$ cat src/rtl/udp_sample_framer.sv
// udp_sample_framer
// Packs a stream of 32-bit IQ samples into Ethernet/IPv4/UDP frames.
// Each frame has a 42-byte header, then a 32-bit sequence number, then
// PAYLOAD_SAMPLES samples. Frames carry no preamble or FCS; the MAC adds
// those. Bytes are written one at a time into the MAC transmit FIFO.
//
// Ports
//   tx_clk        : sole clock, shared with the MAC write side
//   rstn          : asynchronous active-low reset
//   enable        : starts a frame when sampled high while idle
//   sample_data   : {I[15:0], Q[15:0]}
//   sample_valid  : sample_data is present
//   sample_rdy    : sample is taken when sample_valid & sample_rdy
//   tx_data       : byte to the MAC
//   tx_sop/tx_eop : first/last byte of a frame
//   tx_err        : always 0
//   tx_wren       : tx_data is valid
//   tx_rdy        : MAC accepts; a byte moves when tx_wren & tx_rdy
//   seq           : sequence number of the next or current frame
//   busy          : a frame is being built
module udp_sample_framer #(
    parameter logic [47:0] SRC_MAC         = 48'h020000000001,
    parameter logic [47:0] DST_MAC         = 48'hFFFFFFFFFFFF,
    parameter logic [31:0] SRC_IP          = 32'hC0A80164,
    parameter logic [31:0] DST_IP          = 32'hC0A80101,
    parameter logic [15:0] SRC_PORT        = 16'd5000,
    parameter logic [15:0] DST_PORT        = 16'd5001,
    parameter logic [7:0]  TTL             = 8'd64,
    parameter int          PAYLOAD_SAMPLES = 256
) (
    input  logic        tx_clk,
    input  logic        rstn,
    input  logic        enable,
    input  logic [31:0] sample_data,
    input  logic        sample_valid,
    output logic        sample_rdy,
    output logic [7:0]  tx_data,
    output logic        tx_sop,
    output logic        tx_eop,
    output logic        tx_err,
    output logic        tx_wren,
    input  logic        tx_rdy,
    output logic [31:0] seq,
    output logic        busy
);

    localparam int          UDP_LEN_I     = 12 + 4 * PAYLOAD_SAMPLES;
    localparam logic [15:0] UDP_LEN       = 16'(UDP_LEN_I);
    localparam logic [15:0] IP_LEN        = 16'(UDP_LEN_I + 20);
    localparam logic [9:0]  LAST_SAMPLE   = 10'(PAYLOAD_SAMPLES);
    localparam logic [10:0] LAST_HDR_BYTE = 11'd45;

    typedef enum logic [2:0] {
        IDLE,
        CSUM_SUM,
        CSUM_FOLD,
        HEADER,
        PAYLOAD
    } state_t;

    state_t      state_q;
    logic [10:0] byteIdx_q;
    logic [1:0]  phase_q;
    logic        holdFull_q;
    logic [31:0] hold_q;
    logic [9:0]  loaded_q;
    logic [31:0] seq_q;
    logic [31:0] sum_q;
    logic [15:0] csum_q;

    logic [367:0] header;
    logic [5:0]   revIdx;
    logic [8:0]   bitPos;
    logic [7:0]   hdrByte;
    logic [7:0]   payByte;
    logic         xfer;
    logic         lastByte;
    logic         loadSample;
    logic [16:0]  fold1;
    logic [15:0]  fold2;

    // Output decode from registered state. The header is one big-endian
    // vector, and the byte index picks one byte from it. The holding register
    // may reload in the same cycle as its last byte goes out, so a steady
    // source keeps the MAC fed with no bubble.
    always_comb begin
        header = {DST_MAC, SRC_MAC, 16'h0800,
                  16'h4500, IP_LEN, seq_q[15:0], 16'h4000, TTL, 8'h11, csum_q,
                  SRC_IP, DST_IP,
                  SRC_PORT, DST_PORT, UDP_LEN, 16'h0000,
                  seq_q};
        revIdx  = 6'd45 - byteIdx_q[5:0];
        bitPos  = {revIdx, 3'b000};
        hdrByte = header[bitPos +: 8];

        case (phase_q)
            2'd0:    payByte = hold_q[31:24];
            2'd1:    payByte = hold_q[23:16];
            2'd2:    payByte = hold_q[15:8];
            default: payByte = hold_q[7:0];
        endcase

        tx_wren = (state_q == HEADER) || (state_q == PAYLOAD && holdFull_q);
        tx_data = 8'h00;
        if (state_q == HEADER) begin
            tx_data = hdrByte;
        end else if (state_q == PAYLOAD && holdFull_q) begin
            tx_data = payByte;
        end

        tx_sop     = (state_q == HEADER) && (byteIdx_q == 11'd0);
        lastByte   = (state_q == PAYLOAD) && holdFull_q && (phase_q == 2'd3) &&
                     (loaded_q == LAST_SAMPLE);
        tx_eop     = lastByte;
        xfer       = tx_wren && tx_rdy;
        sample_rdy = (state_q == PAYLOAD) && (loaded_q < LAST_SAMPLE) &&
                     (!holdFull_q || (phase_q == 2'd3 && tx_rdy));
        loadSample = sample_rdy && sample_valid;

        // The sum of ten 16-bit words fits in 20 bits, so two folds always
        // absorb every carry.
        fold1 = {1'b0, sum_q[31:16]} + {1'b0, sum_q[15:0]};
        fold2 = fold1[15:0] + {15'd0, fold1[16]};

        tx_err = 1'b0;
        busy   = (state_q != IDLE);
        seq    = seq_q;
    end

    // Frame sequencer. It computes the IPv4 checksum first, then steps
    // through the header bytes, then streams the payload from the holding
    // register. Any stall from the MAC freezes the index and the phase.
    always_ff @(posedge tx_clk or negedge rstn) begin
        if (!rstn) begin
            state_q    <= IDLE;
            byteIdx_q  <= 11'd0;
            phase_q    <= 2'd0;
            holdFull_q <= 1'b0;
            hold_q     <= 32'd0;
            loaded_q   <= 10'd0;
            seq_q      <= 32'd0;
            sum_q      <= 32'd0;
            csum_q     <= 16'd0;
        end else begin
            case (state_q)
                IDLE: begin
                    if (enable) begin
                        state_q <= CSUM_SUM;
                    end
                end
                CSUM_SUM: begin
                    sum_q <= 32'h4500 + {16'd0, IP_LEN} + {16'd0, seq_q[15:0]} +
                             32'h4000 + {16'd0, TTL, 8'h11} +
                             {16'd0, SRC_IP[31:16]} + {16'd0, SRC_IP[15:0]} +
                             {16'd0, DST_IP[31:16]} + {16'd0, DST_IP[15:0]};
                    state_q <= CSUM_FOLD;
                end
                CSUM_FOLD: begin
                    csum_q    <= ~fold2;
                    byteIdx_q <= 11'd0;
                    state_q   <= HEADER;
                end
                HEADER: begin
                    if (tx_rdy) begin
                        if (byteIdx_q == LAST_HDR_BYTE) begin
                            state_q    <= PAYLOAD;
                            phase_q    <= 2'd0;
                            loaded_q   <= 10'd0;
                            holdFull_q <= 1'b0;
                        end else begin
                            byteIdx_q <= byteIdx_q + 11'd1;
                        end
                    end
                end
                PAYLOAD: begin
                    if (xfer) begin
                        if (phase_q == 2'd3) begin
                            phase_q <= 2'd0;
                            if (lastByte) begin
                                state_q    <= IDLE;
                                seq_q      <= seq_q + 32'd1;
                                holdFull_q <= 1'b0;
                            end else if (!loadSample) begin
                                holdFull_q <= 1'b0;
                            end
                        end else begin
                            phase_q <= phase_q + 2'd1;
                        end
                    end
                    if (loadSample) begin
                        hold_q     <= sample_data;
                        holdFull_q <= 1'b1;
                        loaded_q   <= loaded_q + 10'd1;
                    end
                end
                default: state_q <= IDLE;
            endcase
        end
    end

endmodule

$ cat config.mk
export PLATFORM = ihp-sg13g2
export DESIGN_NAME = udp_sample_framer
export DESIGN_NICKNAME = d
export VERILOG_FILES = /design/src/rtl/udp_sample_framer.sv
export SDC_FILE = /design/constraint.sdc
export NUM_CORES = 1
export LEC_CHECK = 0
export BUFFER_PORTS_ARGS = -buffer_cell sg13g2_buf_4
export CELL_PAD_IN_SITES_DETAIL_PLACEMENT = 0
export CELL_PAD_IN_SITES_GLOBAL_PLACEMENT = 1
export CORE_AREA = 18 18 154 224
export CTS_CLUSTER_SIZE = 7
export DETAILED_ROUTE_END_ITERATION = 16
export DIE_AREA = 0 0 172 242
export PLACE_DENSITY_LB_ADDON = 0.2
export RECOVER_POWER = 100
export SYNTH_ARGS = -nofsm -noshare
export SYNTH_HDL_FRONTEND = slang
export SYNTH_SLANG_ARGS = --single-unit
$ cat constraint.sdc
create_clock -name tx_clk -period 2.1 [get_ports tx_clk]
set_clock_uncertainty 0.15 [all_clocks]
set_input_delay 0 -clock tx_clk [delete_from_list [all_inputs] [get_ports tx_clk]]
set_output_delay 0 -clock tx_clk [all_outputs]
set_load 0.005 [all_outputs]
=== Word-level counts from Yosys, hierarchy flattened ===
Cells that the tools add are included.

* Add/subtract/negate cells: 14
* Reductions and logical operators: 25
* Bitwise gates (word level): 1
* Magnitude comparators: 1
* $mul: 0
* Shifts and indexed selects: 1
* Eq/ne operators: 19
* Div/mod/pow operators: 0
* Mux-type cells: 28

{| class="wikitable"
|+ Operators by type and width
! operator !! count
|-
| $shiftx 368x10->8 || 1
|-
| $add 32x1->32 const B || 1
|-
| $mux 10 || 3
|-
| $pmux 8 s3 || 1
|-
| $add 22x9->23 const B || 1
|-
| $add 21x16->22 const B || 1
|-
| $mux 11 || 2
|-
| $pmux 11 s2 || 1
|-
| $add 20x9->21 const B || 1
|-
| $add 19x16->20 const B || 1
|-
| $pmux 10 s2 || 1
|-
| $add 18x15->19 const B || 1
|-
| $add 17x15->18 const B || 1
|-
| $mux 3 || 6
|-
| $add 15x16->17 const A || 1
|-
| $add 16x16->17 || 1
|-
| $add 16x1->16 || 1
|-
| $mux 8 || 2
|-
| $not 16->16 || 1
|-
| $pmux 3 s5 || 1
|-
| $ne 2x2->1 const B || 6
|-
| $reduce_and 4->1 || 3
|-
| $add 11x1->11 const B || 1
|-
| $eq 11x6->1 const B || 1
|-
| other kinds (29) || 49
|}

* Bits in read-only memories: 0
* Memory bits (writable): 0
* Latch bits: 0
* Logic and storage cells: 98
* Register bits: 139
* Output and inout port bits: 46
* Input port bits: 37
* Memories kept: 0

=== Depth between registers and ports, before layout ===
Gate-level depths: netlist of run 1.

* Depth in word-level cells: 8
* Depth in mapped cells: 8
* Depth with buffers taken out: 5

=== Least setup slack after synthesis of run 1 ===
Ideal clock, no wire load.

* Path type: flip-flop to flip-flop
* From: register seq_q[6], in the netlist seq[6]
* To: register seq_q[27], in the netlist seq[27]
* Required time: 1.826 ns
* Library setup time: 0.124 ns
* Arrival time: 1.155 ns
* Cell stages (with the launch flop): 9
* Buffers on the path: 3
* Setup slack: 0.672 ns
* Period minus slack after synthesis: 1.428 ns
* Cell sequence: dfrbpq_1 > buf_8 > nand4_1 > nor4_2 > nand4_1 > buf_4 > buf_8 > nor4_2 > xor2_1

* Cells in the longest elaborated chain, start to end: 1

{| class="wikitable"
|+ Ends and longest elaborated chain
! element !! RTL line !! text
|-
| start, declared || 67 || <nowiki>logic [31:0] seq_q;</nowiki>
|-
| start signal, assigned || 181 || <nowiki>seq_q <= seq_q + 32'd1;</nowiki>
|-
| $add 32x1->32 || 181 ||
|}

Every way passes these cells.
A chain may end at the register's enable or synchronous reset.

=== Worst setup path after layout of run 1 ===
* From: register byteIdx_q[0]
* To: output tx_data[1]

* Cells in the longest elaborated chain, start to end: 3

{| class="wikitable"
|+ Ends and longest elaborated chain
! element !! RTL line !! text
|-
| start, declared || 62 || <nowiki>logic [10:0] byteIdx_q;</nowiki>
|-
| start signal, assigned || 171 || <nowiki>byteIdx_q <= byteIdx_q + 11'd1;</nowiki>
|-
| $sub 6x6->6 || 92 || <nowiki>revIdx = 6'd45 - byteIdx_q[5:0];</nowiki>
|-
| $shiftx 368x10->8 || 94 || <nowiki>hdrByte = header[bitPos +: 8];</nowiki>
|-
| $mux 8 || 105 || <nowiki>if (state_q == HEADER) begin</nowiki>
|-
| end, declared || 37 || <nowiki>output logic [7:0] tx_data,</nowiki>
|}

Every way passes these cells.

==> summary.txt, run 1 <==
Finish
  – Util after Layout: 63.27%
  – Nets: 1096
  – Area Overhead vs Synth: 24.64%
  – Final-layout fill cell count: 1325
  – Commonest non-fill, non-tap cells in the layout: dfrbpq_1, buf_1, o21ai_1
  – Area occupied by multi-input gates: 6866 sq um
  – Share of post-route cells with drive strength above 1: 11.04%
  – Register Area: 6124 sq um
  – Antenna cells: 0
  – Commonest non-fill, non-tap cell in the layout: dfrbpq_1

STA
  – Final Slew Violations: 0
  – Hold Violations, Final: 0
  – Endpoints failing setup: 0
  – Fin crit period: 1.975 ns
  – Period Utilization, post-route: 94.07%
  – Unrepaired setup endpoints after global routing: true
  – FMAX: 0.5062 GHz
  – Slew HR: 81.00%
  – Max-fanout violation count: 1
  – Worst Hold Slack: 0.06394 ns
  – Slew of the pin with the lowest slew margin: 0.4765 ns

Logic synthesis
  – Post-synth top area cell: dfrbpq_1
  – Largest family of logic cells by synthesized area: simple AND/OR/NAND/NOR gates
  – Syn_nets: 892
  – Yosys reg bits: 125
  – Synthesis Warnings: 1
  – Sequential share of the synthesized area: 43.66%
  – Dominant cells by area after synthesis: dfrbpq_1, mux2_1, o21ai_1
  – Cells after Synth: 855
  – Synth unique cells: 36
  – Syn Area/Cell: 16.40 sq um
  – Mapped Area: 14030 sq um
  – Mux share of post-synthesis cell area: 9.159%
  – Post-synth top area share: 43.66%
  – Xor and xnor area share after synthesis: 6.520%
  – Simple-gate share of the synthesized area: 21.23%
  – Compound-Gate Fraction of Synth Area: 12.14%

Pwr
  – Clock share of power: 33.5%
  – Sw Ratio: 25.96%
  – Internal Power: 0.007004 W
  – Part of the power in combinational logic: 25.5%
  – Power Dens Cells: 541.2 nW/um^2
  – LEAKAGE: 776.0 nW
  – Switching power: 0.002456 W
  – Register share of total power: 41.0%
  – Peak VDD IR: 12.12 mV

Global route
  – First-pass GRT wire length: 49.47 mm
  – Largest net degree at the start of global routing: 17
  – Tot GR Track Use: 10.49%
  – Vias in the first global route: 7082
  – Antenna violations before repair: 0
  – Global route overflow: 0

Hold path
  – Hold wc startpoint: sample_data[21]
  – Worst Hold Class: input port to flip-flop

Worst setup path
  – Worst r2r src: seq[7]$_DFFE_PN0P_
  – Bufs and invs on worst path: 3
  – Critical path peak fanout: 8
  – CP max-delay cell: dfrbpq_1
  – Startpoint Class: flip-flop
  – Cell chain of the critical path: buf_1 -> buf_2 -> mux2_1 -> o21ai_1 -> a221oi_1 -> o21ai_1 -> o21ai_1 -> buf_4
  – Critical path's top delay family: compound AO/OA/AOI/OAI gates
  – CP peak stage delay: 0.25 ns
  – Most frequent cell on the critical path: o21ai_1
  – Endpoint type of the worst setup path: output pin
  – Worst Path Arrival: 1.83 ns
  – CP Class: flip-flop to output pin
  – Worst Setup SP: byteIdx_q[0]$_DFFE_PN0P_
  – Critical path data required time: 1.95 ns

Place
  – Detailed placement HPWL: 24.41 mm
  – PortBufs: 81
  – GPL Wtd Cong: 0.5624

Run
  – Max Cap Viol: 0

Floorplanning
  – Tap Cells: 0
  – Die height: 242 um
  – DIE AREA: 41620 sq um
  – I/O pins: 83
  – Rows: 54
  – Starting Density: 50.76%
  – Core area: 27630 sq um
  – Die Width: 172 um

Clocking
  – Reg clk slew, reported paths: 0.02 ns
  – Total CTS buffers: 49
  – Max Root-Sink Buffers: 3
  – Sink Count: 125
  – Number of H-tree levels: 5
  – Root Buffer: buf_8
  – Worst-skew pair later-pin latency: 0.36 ns
  – CTS tree: built

Detailed routing
  – WL/cell: 30.29 um
  – DRC: 0
  – ANT nets after route: 0
  – Drt first pass iters: 4
  – Drt via density: 6.740
  – Final wirelength: 32.11 mm
  – Via count: 7144
  – DRT iter0 DRCs: 489

Status
  – Run status: finished with violations
  – Failing checks: max-fanout violations
==> sequential cells by signal (all words and copies together) (netlist names) <==
register and count:
byteIdx_q 11, csum_q 16, holdFull_q 1, hold_q 32, loaded_q 10, phase_q 2, seq 32, state_q 3
sum_q 18
==> path summary, 6_finish.rpt <==
| check | end | slack [ns] | cells past startpoint |
|---|---|---|---|
| hold / removal | hold_q[21]$_DFFE_PN0P_ | 0.06 | 3 |
| setup / recovery | tx_data[1] | 0.12 | 8 |
| min in group asynchronous | phase_q[1]$_DFFE_PN0P_ | 0.38 | 3 |
| hold reg to reg | csum_q[10]$_DFFE_PN0P_ | 0.14 | 2 |
| setup reg to reg | seq[20]$_DFFE_PN0P_ | 0.23 | 6 |
| max in group asynchronous | byteIdx_q[9]$_DFFE_PN0P_ | 0.81 | 5 |
==> Yosys cell counts <==
cell / instances
a21o_1: 16
a21oi_1: 48
a221oi_1: 11
a22oi_1: 14
and2_1: 16
and3_1: 7
and4_1: 6
buf_1: 47
buf_2: 25
buf_4: 9
buf_8: 5
dfrbpq_1: 125
inv_1: 35
inv_2: 1
mux2_1: 54
mux4_1: 8
nand2_1: 72
nand2b_1: 23
nand3_1: 33
nand3b_1: 3
nand4_1: 31
nor2_1: 36
nor2_2: 3
nor2b_1: 12
nor2b_2: 1
nor3_1: 9
nor3_2: 7
nor4_1: 22
nor4_2: 6
o21ai_1: 83
or2_1: 9
or3_1: 9
or4_1: 5
tielo: 1
xnor2_1: 47
xor2_1: 16
==> tightest hold or removal path: stages <==
cell and delay (ns):
dlygate4sd3_1 0.36, buf_4 0.08, mux2_1 0.10
==> through the flow <==
| step | cells | setup TNS, ns | total power (W) | area (sq um) | setup slack, ns |
|---|---|---|---|---|---|
| after floorplan | 855 | 0 | 0.005401 | 14030 | 0.6718 |
| after global placement | 956 | 0 | 0.006202 | 15180 | 0.3375 |
| after detailed placement | 956 | 0 | 0.006219 | 15180 | 0.2613 |
| after CTS | 1057 | 0 | 0.009465 | 17500 | 0.06709 |
| after global routing | 1060 | -0.01281 | 0.009865 | 17480 | -0.01281 |
| final | 1060 | 0 | 0.009461 | 17480 | 0.1246 |
==> power groups by stage <==
stage	Combinational [W]	Clock (W)	Sequential, W
2_1_floorplan	0.00163	0	0.00377
3_3_place_gp	0.00231	0	0.00389
3_5_place_dp	0.00232	0	0.00390
4_1_cts	0.00240	0.00319	0.00388
5_1_grt	0.00265	0.00330	0.00391
6_report	0.00241	0.00317	0.00388
==> cell type report <==
class	instances	share of cell area, %
Clock buffer	49	8.604
Clock inverter	3	0.09341
Inverter	36	1.131
Multi-Input combinational cell	607	39.27
Sequential cell	125	35.03
Tie cell	1	0.04152
Timing Repair Buffer	239	15.83
==> logic make-up after synthesis <==
logic type | Yosys count
flops | 125
mux | 62
xor+xnor | 63
compound gates | 172
simple gates | 310
other cells | 1
buf+inv | 122
==> routing by layer <==
metal / wire, um / global-route usage, %
Metal2: 17470 / 28.53
Metal3: 12240 / 14.10
Metal4: 2386 / 0.8224
Metal5: 11 / 0
==> what timing repair did <==
| item | 4_1_cts | 5_1_grt |
|---|---|---|
| resized for setup | 0 | 2 |
| hold endpoints to repair | 101 | 0 |
| hold buffers | 49 | 0 |
| setup buffers | 0 | 3 |
| setup endpoints to repair | 0 | 3 |
Note: power is estimated with default switching activity, not from simulation.
==> inputs of run 2 (changes only) <==
--- a/config.mk
+++ b/config.mk
@@ -5,13 +5,14 @@
 export SDC_FILE = /design/constraint.sdc
 export NUM_CORES = 1
 export LEC_CHECK = 0
+export ABC_AREA = 1
 export BUFFER_PORTS_ARGS = -buffer_cell sg13g2_buf_4
 export CELL_PAD_IN_SITES_DETAIL_PLACEMENT = 0
 export CELL_PAD_IN_SITES_GLOBAL_PLACEMENT = 1
-export CORE_AREA = 18 18 154 224
+export CORE_AREA = 18 18 146 213
 export CTS_CLUSTER_SIZE = 7
 export DETAILED_ROUTE_END_ITERATION = 16
-export DIE_AREA = 0 0 172 242
+export DIE_AREA = 0 0 164 231
 export PLACE_DENSITY_LB_ADDON = 0.2
 export RECOVER_POWER = 100
 export SYNTH_ARGS = -nofsm -noshare
==> run 2 against run 1 <==
The flow still finishes with violations (max-fanout violations). Critical path depth rose by 5. Largest power group unchanged. Hold slack lost 0.0088 ns. Combinational power decreased by 9.1%. Clock power about the same. Wire length fell by 13%. Area after synthesis down 14%. Setup slack worse by 0.094 ns. Die area decreased by 9.0%. Power increased by 1.8%. Maximum frequency shrank 4.5%. Critical path type is now flip-flop to flip-flop. Non-clock buffer count shrank 23.
==> summary.txt, run 2 <==
Status
  – Run status: finished with violations
  – Failing checks: max-fanout violations

Pwr
  – Power Dens Cells: 600.6 nW/um^2 (+11%)
  – Switching power: 0.002422 W (-1.4%)
  – Sw Ratio: 25.16% (-0.81 points)
  – Peak VDD IR: 12.29 mV (+1.4%)
  – Clock share of power: 32.8% (-0.7 points)
  – Register share of total power: 44.5% (+3.5 points)
  – Internal Power: 0.007206 W (+2.9%)
  – LEAKAGE: 659.4 nW (-15%)
  – Part of the power in combinational logic: 22.8% (-2.7 points)

Place
  – Placed cell area: 13580 sq um (-11%)
  – Pre-CTS setup slack: -0.04746 ns (-0.3087 ns)
  – PortBufs: 81 (unchanged)
  – Detailed placement HPWL: 21.23 mm (-13%)
  – Inst Count DP: 909 (-4.9%)
  – GPL Wtd Cong: 0.4936 (-12%)

Logic synthesis
  – Post-synth top area cell: dfrbpq_1
  – Syn_nets: 820 (-8.1%)
  – Mapped Area: 12090 sq um (-14%)
  – Syn Area/Cell: 15.44 sq um (-5.9%)
  – Post-synth top cells: dfrbpq_1, inv_1, nand2_1
  – Synth unique cells: 31 (-14%)
  – Top FF cell, synth: dfrbpq_1
  – Synthesis Warnings: 1 (unchanged)
  – Yosys reg bits: 125 (unchanged)
  – Sequential share of the synthesized area: 50.66% (+7.0 points)
  – Cells after Synth: 783 (-8.4%)
  – Dominant cells by area after synthesis: dfrbpq_1, nand2_1, nor2_1
  – Post-synth top area share: 50.66% (+7.0 points)
  – Count leader, synth: dfrbpq_1

Detailed routing
  – DRT iter0 DRCs: 416 (-15%)
  – WL/cell: 27.31 um (-9.8%)
  – DR WL Metal3: 10.91 mm (-11%)
  – Drt first pass iters: 4 (unchanged)
  – Drt via density: 6.287 (-6.7%)
  – Metal2 WL: 15.44 mm (-12%)
  – DRC: 0 (unchanged)
  – Final wirelength: 27.99 mm (-13%)
  – ANT nets after route: 0 (unchanged)
  – Routed length on Metal4: 1.632 mm (-32%)
  – Via count: 6444 (-9.8%)

Clocking
  – Sink Count: 125 (unchanged)
  – Worst-skew pair later-pin latency: 0.37 ns (about the same)
  – Max Root-Sink Buffers: 3 (unchanged)
  – Reg clk slew, reported paths: 0.02 ns (about the same)
  – CTS tree: built
  – Root Buffer: buf_8
  – Number of H-tree levels: 5 (unchanged)
  – Total CTS buffers: 49 (unchanged)

Global route
  – Global route overflow: 0 (unchanged)
  – Antenna violations before repair: 0 (unchanged)
  – First-pass GRT wire length: 43.21 mm (-13%)
  – Tot GR Track Use: 10.02% (-0.47 points)
  – Vias in the first global route: 6425 (-9.3%)
  – Largest net degree at the start of global routing: 17 (unchanged)

Hold path
  – Worst Hold Class: input port to flip-flop
  – Hold depth: 3 (unchanged)

STA
  – Slew of the pin with the lowest slew margin: 0.4132 ns (-0.06329 ns)
  – Slew HR: 83.52% (+2.5 points)
  – Worst Hold Slack: 0.05518 ns (-0.008763 ns)
  – Final Slew Violations: 0 (unchanged)
  – Hold Violations, Final: 0 (unchanged)
  – Max-fanout violation count: 1 (unchanged)
  – Fin crit period: 2.069 ns (+0.09375 ns)
  – Final worst slack: 0.03088 ns (-0.09375 ns)
  – Endpoints failing setup: 0 (unchanged)
  – Period Utilization, post-route: 98.53% (+4.5 points)
  – FMAX: 0.4833 GHz (-4.5%)
  – Unrepaired setup endpoints after global routing: true

Worst setup path
  – Worst Setup SP: state_q[1]$_DFFE_PN0P_
  – Worst r2r src: state_q[1]$_DFFE_PN0P_
  – Critical path data required time: 2.19 ns (+0.24 ns)
  – Startpoint Class: flip-flop
  – Setup crit end: seq[25]$_DFFE_PN0P_
  – Endpoint type of the worst setup path: flip-flop
  – Critical path peak fanout: 4 (-4)
  – Worst reg2reg setup slack: 0.03 ns (-0.20 ns)
  – CP Class: flip-flop to flip-flop
  – Worst r2r dst: seq[25]$_DFFE_PN0P_
  – Reg2reg path depth: 13 (+7)
  – Worst Path Arrival: 2.15 ns (+0.32 ns)

Floorplanning
  – Core area: 24610 sq um (-11%)
  – Rows: 51 (-5.6%)
  – I/O pins: 83 (unchanged)
  – Starting Density: 49.12% (-1.6 points)
  – Die height: 231 um (-4.5%)
  – Die Width: 164 um (-4.7%)
  – DIE AREA: 37880 sq um (-9.0%)
  – Tap Cells: 0 (unchanged)

Finish
  – Area Overhead vs Synth: 32.61%
  – Share of post-route cells with drive strength above 1: 16.59% (+5.5 points)
  – Final instance area: 16030 sq um (-8.3%)
  – Commonest non-fill, non-tap cell in the layout: dfrbpq_1
  – Post-Layout Cell Count: 1025 (-3.3%)
  – Commonest non-fill, non-tap cells in the layout: dfrbpq_1, inv_1, buf_1
  – Nets: 1061 (-3.2%)
  – Antenna cells: 0 (unchanged)

Run
  – Max Cap Viol: 0 (unchanged)
## run 2: changes by cell type after synthesis, moves of 15 or more
cell	previous run	this run
a21oi_1	48	67
a22oi_1	14	35
buf_1	47	22
buf_2	25	2
inv_1	35	100
mux2_1	54	32
nand2_1	72	92
nand2b_1	23	8
nand4_1	31	10
nor2_1	36	87
nor3_1	9	29
nor4_1	22	2
o21ai_1	83	49
xnor2_1	47	20
## run 2: layer usage
layer	up-vias	GRT usage, %	part of all wire [%]
Metal3	186	13.86	39
Metal5	-	0	0
Metal1	3200	-	-
Metal4	0	1.037	5.8
Metal2	3058	26.49	55
## run 2: timing repair
action                     4_1_cts  5_1_grt
setup buffers                    5       22
hold buffers                    37        0
cloned                           0        0
setup endpoints to repair       11       27
pin swaps                        2       17
hold endpoints to repair        94        0
gates resized for setup          4       40
## run 2: layout make-up
type | count | area [sq um]
Fill cell | 1207 | 8582
Sequential cell | 125 | 6133
Multi-Input combinational cell | 529 | 5296
Timing Repair Buffer | 216 | 2502
Clock buffer | 49 | 1504
Inverter | 102 | 573.4
Clock inverter | 3 | 16.33
Tie cell | 1 | 7.258
## run 2: worst min path at each step
stage	start	endpoint	slack (ns)
finish	sample_data[4]	hold_q[4]$_DFFE_PN0P_	0.06
global route	sample_data[22]	hold_q[22]$_DFFE_PN0P_	0.03
CTS	sample_data[30]	hold_q[30]$_DFFE_PN0P_	0.04
detailed placement	sample_data[23]	hold_q[23]$_DFFE_PN0P_	0.05
global placement	sample_data[26]	hold_q[26]$_DFFE_PN0P_	0.05
floorplan	rstn	byteIdx_q[0]$_DFFE_PN0P_	-0.05
## run 2: cell families (layout without fill, tap and decap cells)
logic type	Yosys count	in the layout	share of synthesized area (%)
other	1	1	0.06004
AND/OR/NAND/NOR	295	295	20.31
multiplexers	32	32	4.803
flip-flops	125	125	50.66
XOR/XNOR	28	28	3.362
AO/OA/AOI/OAI	174	174	14.34
buffers and inverters	128	370	6.469
## run 2: worst max-delay path, stage by stage (launching register included)
cell      delay [ns]
dfrbpq_2        0.18
nor2_2          0.07
nand3_1         0.10
buf_2           0.11
inv_4           0.03
nand3_1         0.14
nor3_2          0.16
nand4_1         0.19
nor3_2          0.13
nand4_1         0.20
nor3_2          0.21
inv_4           0.07
nor2_2          0.08
xor2_1          0.12
## run 2: stage by stage
step	utilization [%]	power, W	setup TNS [ns]
floorplan	-	0.005559	0
global placement	55.16	0.006274	0
detailed placement	55.16	0.006315	-0.1514
CTS	64.00	0.009555	0
global route	65.13	0.01007	-0.4144
finish	65.13	0.009629	0
## run 2: power by group through the flow
stage | sequential (W) | combinational [W] | clock, W
after detailed placement | 0.00430 | 0.00201 | 0
final | 0.00428 | 0.00219 | 0.00315
after floorplan | 0.00422 | 0.00134 | 0
after global routing | 0.00433 | 0.00244 | 0.00330
after CTS | 0.00428 | 0.00210 | 0.00318
after global placement | 0.00428 | 0.00199 | 0
==> inputs of run 3 (changes only) <==
--- a/config.mk
+++ b/config.mk
@@ -9,10 +9,10 @@
 export BUFFER_PORTS_ARGS = -buffer_cell sg13g2_buf_4
 export CELL_PAD_IN_SITES_DETAIL_PLACEMENT = 0
 export CELL_PAD_IN_SITES_GLOBAL_PLACEMENT = 1
-export CORE_AREA = 18 18 146 213
+export CORE_AREA = 18 18 159 196
 export CTS_CLUSTER_SIZE = 7
 export DETAILED_ROUTE_END_ITERATION = 16
-export DIE_AREA = 0 0 164 231
+export DIE_AREA = 0 0 177 214
 export PLACE_DENSITY_LB_ADDON = 0.2
 export RECOVER_POWER = 100
 export SYNTH_ARGS = -nofsm -noshare
==> run 3 against run 2 <==
The run still ends with max-fanout violations unresolved. Sequential power about the same. Sequential share of layout area shrank 0.053 points. Highest routed layer is now Metal5. Largest cell class unchanged. Utilization increased by 0.48 points. Combinational power is essentially flat. Critical endpoint unchanged. Clock power is essentially flat.
==> summary.txt, run 3 (synthesis gave the netlist of run 2 again) <==
Clocking
  – Sink Count: 125 (unchanged)
  – Max Root-Sink Buffers: 3 (unchanged)
  – CTS tree: built
  – Total CTS buffers: 49 (unchanged)
  – Reg clk slew, reported paths: 0.02 ns (about the same)
  – Root Buffer: buf_8
  – Number of H-tree levels: 5 (unchanged)
  – Worst-skew pair later-pin latency: 0.37 ns (about the same)

Global route
  – Global route overflow: 0 (unchanged)
  – Antenna violations before repair: 0 (unchanged)
  – Vias in the first global route: 6379 (-0.72%)
  – Largest net degree at the start of global routing: 17 (unchanged)
  – First-pass GRT wire length: 42.62 mm (-1.4%)
  – Tot GR Track Use: 9.809% (-0.21 points)

STA
  – Period Utilization, post-route: 97.52% (-1.0 points)
  – Fin crit period: 2.048 ns (-0.02119 ns)
  – Final Slew Violations: 0 (unchanged)
  – Endpoints failing setup: 0 (unchanged)
  – Hold Violations, Final: 0 (unchanged)
  – Worst Hold Slack: 0.06030 ns (+0.005117 ns)
  – Slew HR: 82.33% (-1.2 points)
  – Slew of the pin with the lowest slew margin: 0.4432 ns (+0.02995 ns)
  – Max-fanout violation count: 1 (unchanged)
  – FMAX: 0.4883 GHz (+1.0%)
  – Unrepaired setup endpoints after global routing: true

Floorplanning
  – Die height: 214 um (-7.4%)
  – Starting Density: 49.44% (+0.32 points)
  – DIE AREA: 37880 sq um (about the same)
  – Tap Cells: 0 (unchanged)
  – I/O pins: 83 (unchanged)
  – Rows: 46 (-9.8%)
  – Die Width: 177 um (+7.9%)
  – Core area: 24450 sq um (-0.65%)

Detailed routing
  – DR WL Metal3: 11.43 mm (+4.7%)
  – ANT nets after route: 0 (unchanged)
  – Via count: 6303 (-2.2%)
  – DRC: 0 (unchanged)
  – Max Used Layer: Metal5
  – WL/cell: 26.97 um (-1.2%)
  – Drt first pass iters: 5 (+1)
  – Metal2 WL: 14.98 mm (-3.0%)
  – DRT iter0 DRCs: 361 (-13%)
  – Drt via density: 6.143 (-2.3%)
  – Final wirelength: 27.67 mm (-1.1%)
  – Routed length on Metal4: 1.256 mm (-23%)

Hold path
  – Worst Hold Class: input port to flip-flop

Run
  – Max Cap Viol: 0 (unchanged)

Worst setup path
  – Critical path data required time: 2.19 ns (about the same)
  – CP Class: flip-flop to flip-flop
  – Worst Path Arrival: 2.14 ns (about the same)
  – Endpoint type of the worst setup path: flip-flop
  – Startpoint Class: flip-flop
  – Critical path peak fanout: 5 (+1)

Finish
  – Commonest non-fill, non-tap cells in the layout: dfrbpq_1, inv_1, nand2_1
  – Nets: 1062 (+0.094%)
  – Share of post-route cells with drive strength above 1: 15.98% (-0.60 points)
  – Area Overhead vs Synth: 32.72% (about the same)
  – Util after Layout: 65.61% (+0.48 points)
  – Commonest non-fill, non-tap cell in the layout: dfrbpq_1
  – Antenna cells: 0 (unchanged)
  – Final instance area: 16040 sq um (about the same)

Place
  – GPL Wtd Cong: 0.4984 (+0.97%)
  – Placed cell area: 13610 sq um (+0.21%)
  – Detailed placement HPWL: 20.76 mm (-2.2%)
  – PortBufs: 81 (unchanged)

Pwr
  – LEAKAGE: 652.8 nW (-1.0%)
  – Power Dens Cells: 602.6 nW/um^2 (+0.34%)
  – Peak VDD IR: 8.213 mV (-33%)

Status
  – Run status: finished with violations
  – Failing checks: max-fanout violations
==> run 3: cell types whose count changed in the layout (fill, tap and decap cells not counted), sizes merged <==
cell	before	now
buf	201	205
dlygate4sd2	27	22
dlygate4sd3	37	39
==> run 3: worst max-delay path, stage by stage, from the launching register on <==
cell and delay, ns:
dfrbpq_2 0.19, nor2_2 0.07, nand3_1 0.12, buf_2 0.12, inv_4 0.02, nand3_1 0.15, nor3_2 0.17, nand4_1 0.17
nor3_2 0.12, nand4_1 0.10, buf_2 0.11, nor3_2 0.09, buf_8 0.12, inv_8 0.03, nor2_2 0.06, xor2_1 0.10
==> run 3: power by group <==
| part | switching [W] | internal, W | total, W |
|---|---|---|---|
| clock network | 0.000897 | 0.00226 | 0.00315 |
| registers | 0.000251 | 0.00405 | 0.00430 |
| logic | 0.00129 | 0.000924 | 0.00221 |
| total | 0.00244 | 0.00723 | 0.00967 |
==> run 3: final timing paths <==
check                                        from                      end  slack [ns]  cells after the start
max in group asynchronous                    rstn  loaded_q[7]$_DFFE_PN0P_        0.88                      5
min in group asynchronous                    rstn      seq[10]$_DFFE_PN0P_        0.20                      2
setup / recovery           state_q[1]$_DFFE_PN0P_      seq[25]$_DFFE_PN0P_        0.05                     15
setup reg to reg           state_q[1]$_DFFE_PN0P_      seq[25]$_DFFE_PN0P_        0.05                     15
hold reg to reg               seq[12]$_DFFE_PN0P_      seq[12]$_DFFE_PN0P_        0.14                      1
hold / removal                    sample_data[29]   hold_q[29]$_DFFE_PN0P_        0.06                      3
==> run 3: through the flow <==
step	cells	setup WS, ns	TNS (ns)	power, W
2_1_floorplan	783	0.1327	0	0.005559
6_report	1026	0.05207	0	0.009669
4_1_cts	1011	0.004022	0	0.009588
5_1_grt	1026	-0.08129	-0.3435	0.01009
3_3_place_gp	914	0.06955	0	0.006278
3_5_place_dp	914	-0.02871	-0.07675	0.006326
==> run 3: cell type report <==
type | count | area (sq um)
fill | 1172 | 8410
sequential | 125 | 6129
multi-input combinational | 529 | 5244
timing repair buffer | 217 | 2558
clock buffer | 49 | 1504
inverter | 102 | 586.1
clock inverter | 3 | 16.33
tie | 1 | 7.258
==> run 3: timing repair <==
item / in CTS / in global routing
setup buffers: 6 / 15
gates resized for setup: 7 / 30
hold buffers: 39 / 0
pin swaps: 4 / 11
endpoints found under the hold margin: 80 / 0
endpoints found under the setup margin: 13 / 24
==> run 3: metal layers <==
metal   GRT usage [%]  vias up
Metal5              0        -
Metal4         0.4893        2
Metal3          14.55      166
Metal2          25.49     2924
Metal1              -     3211
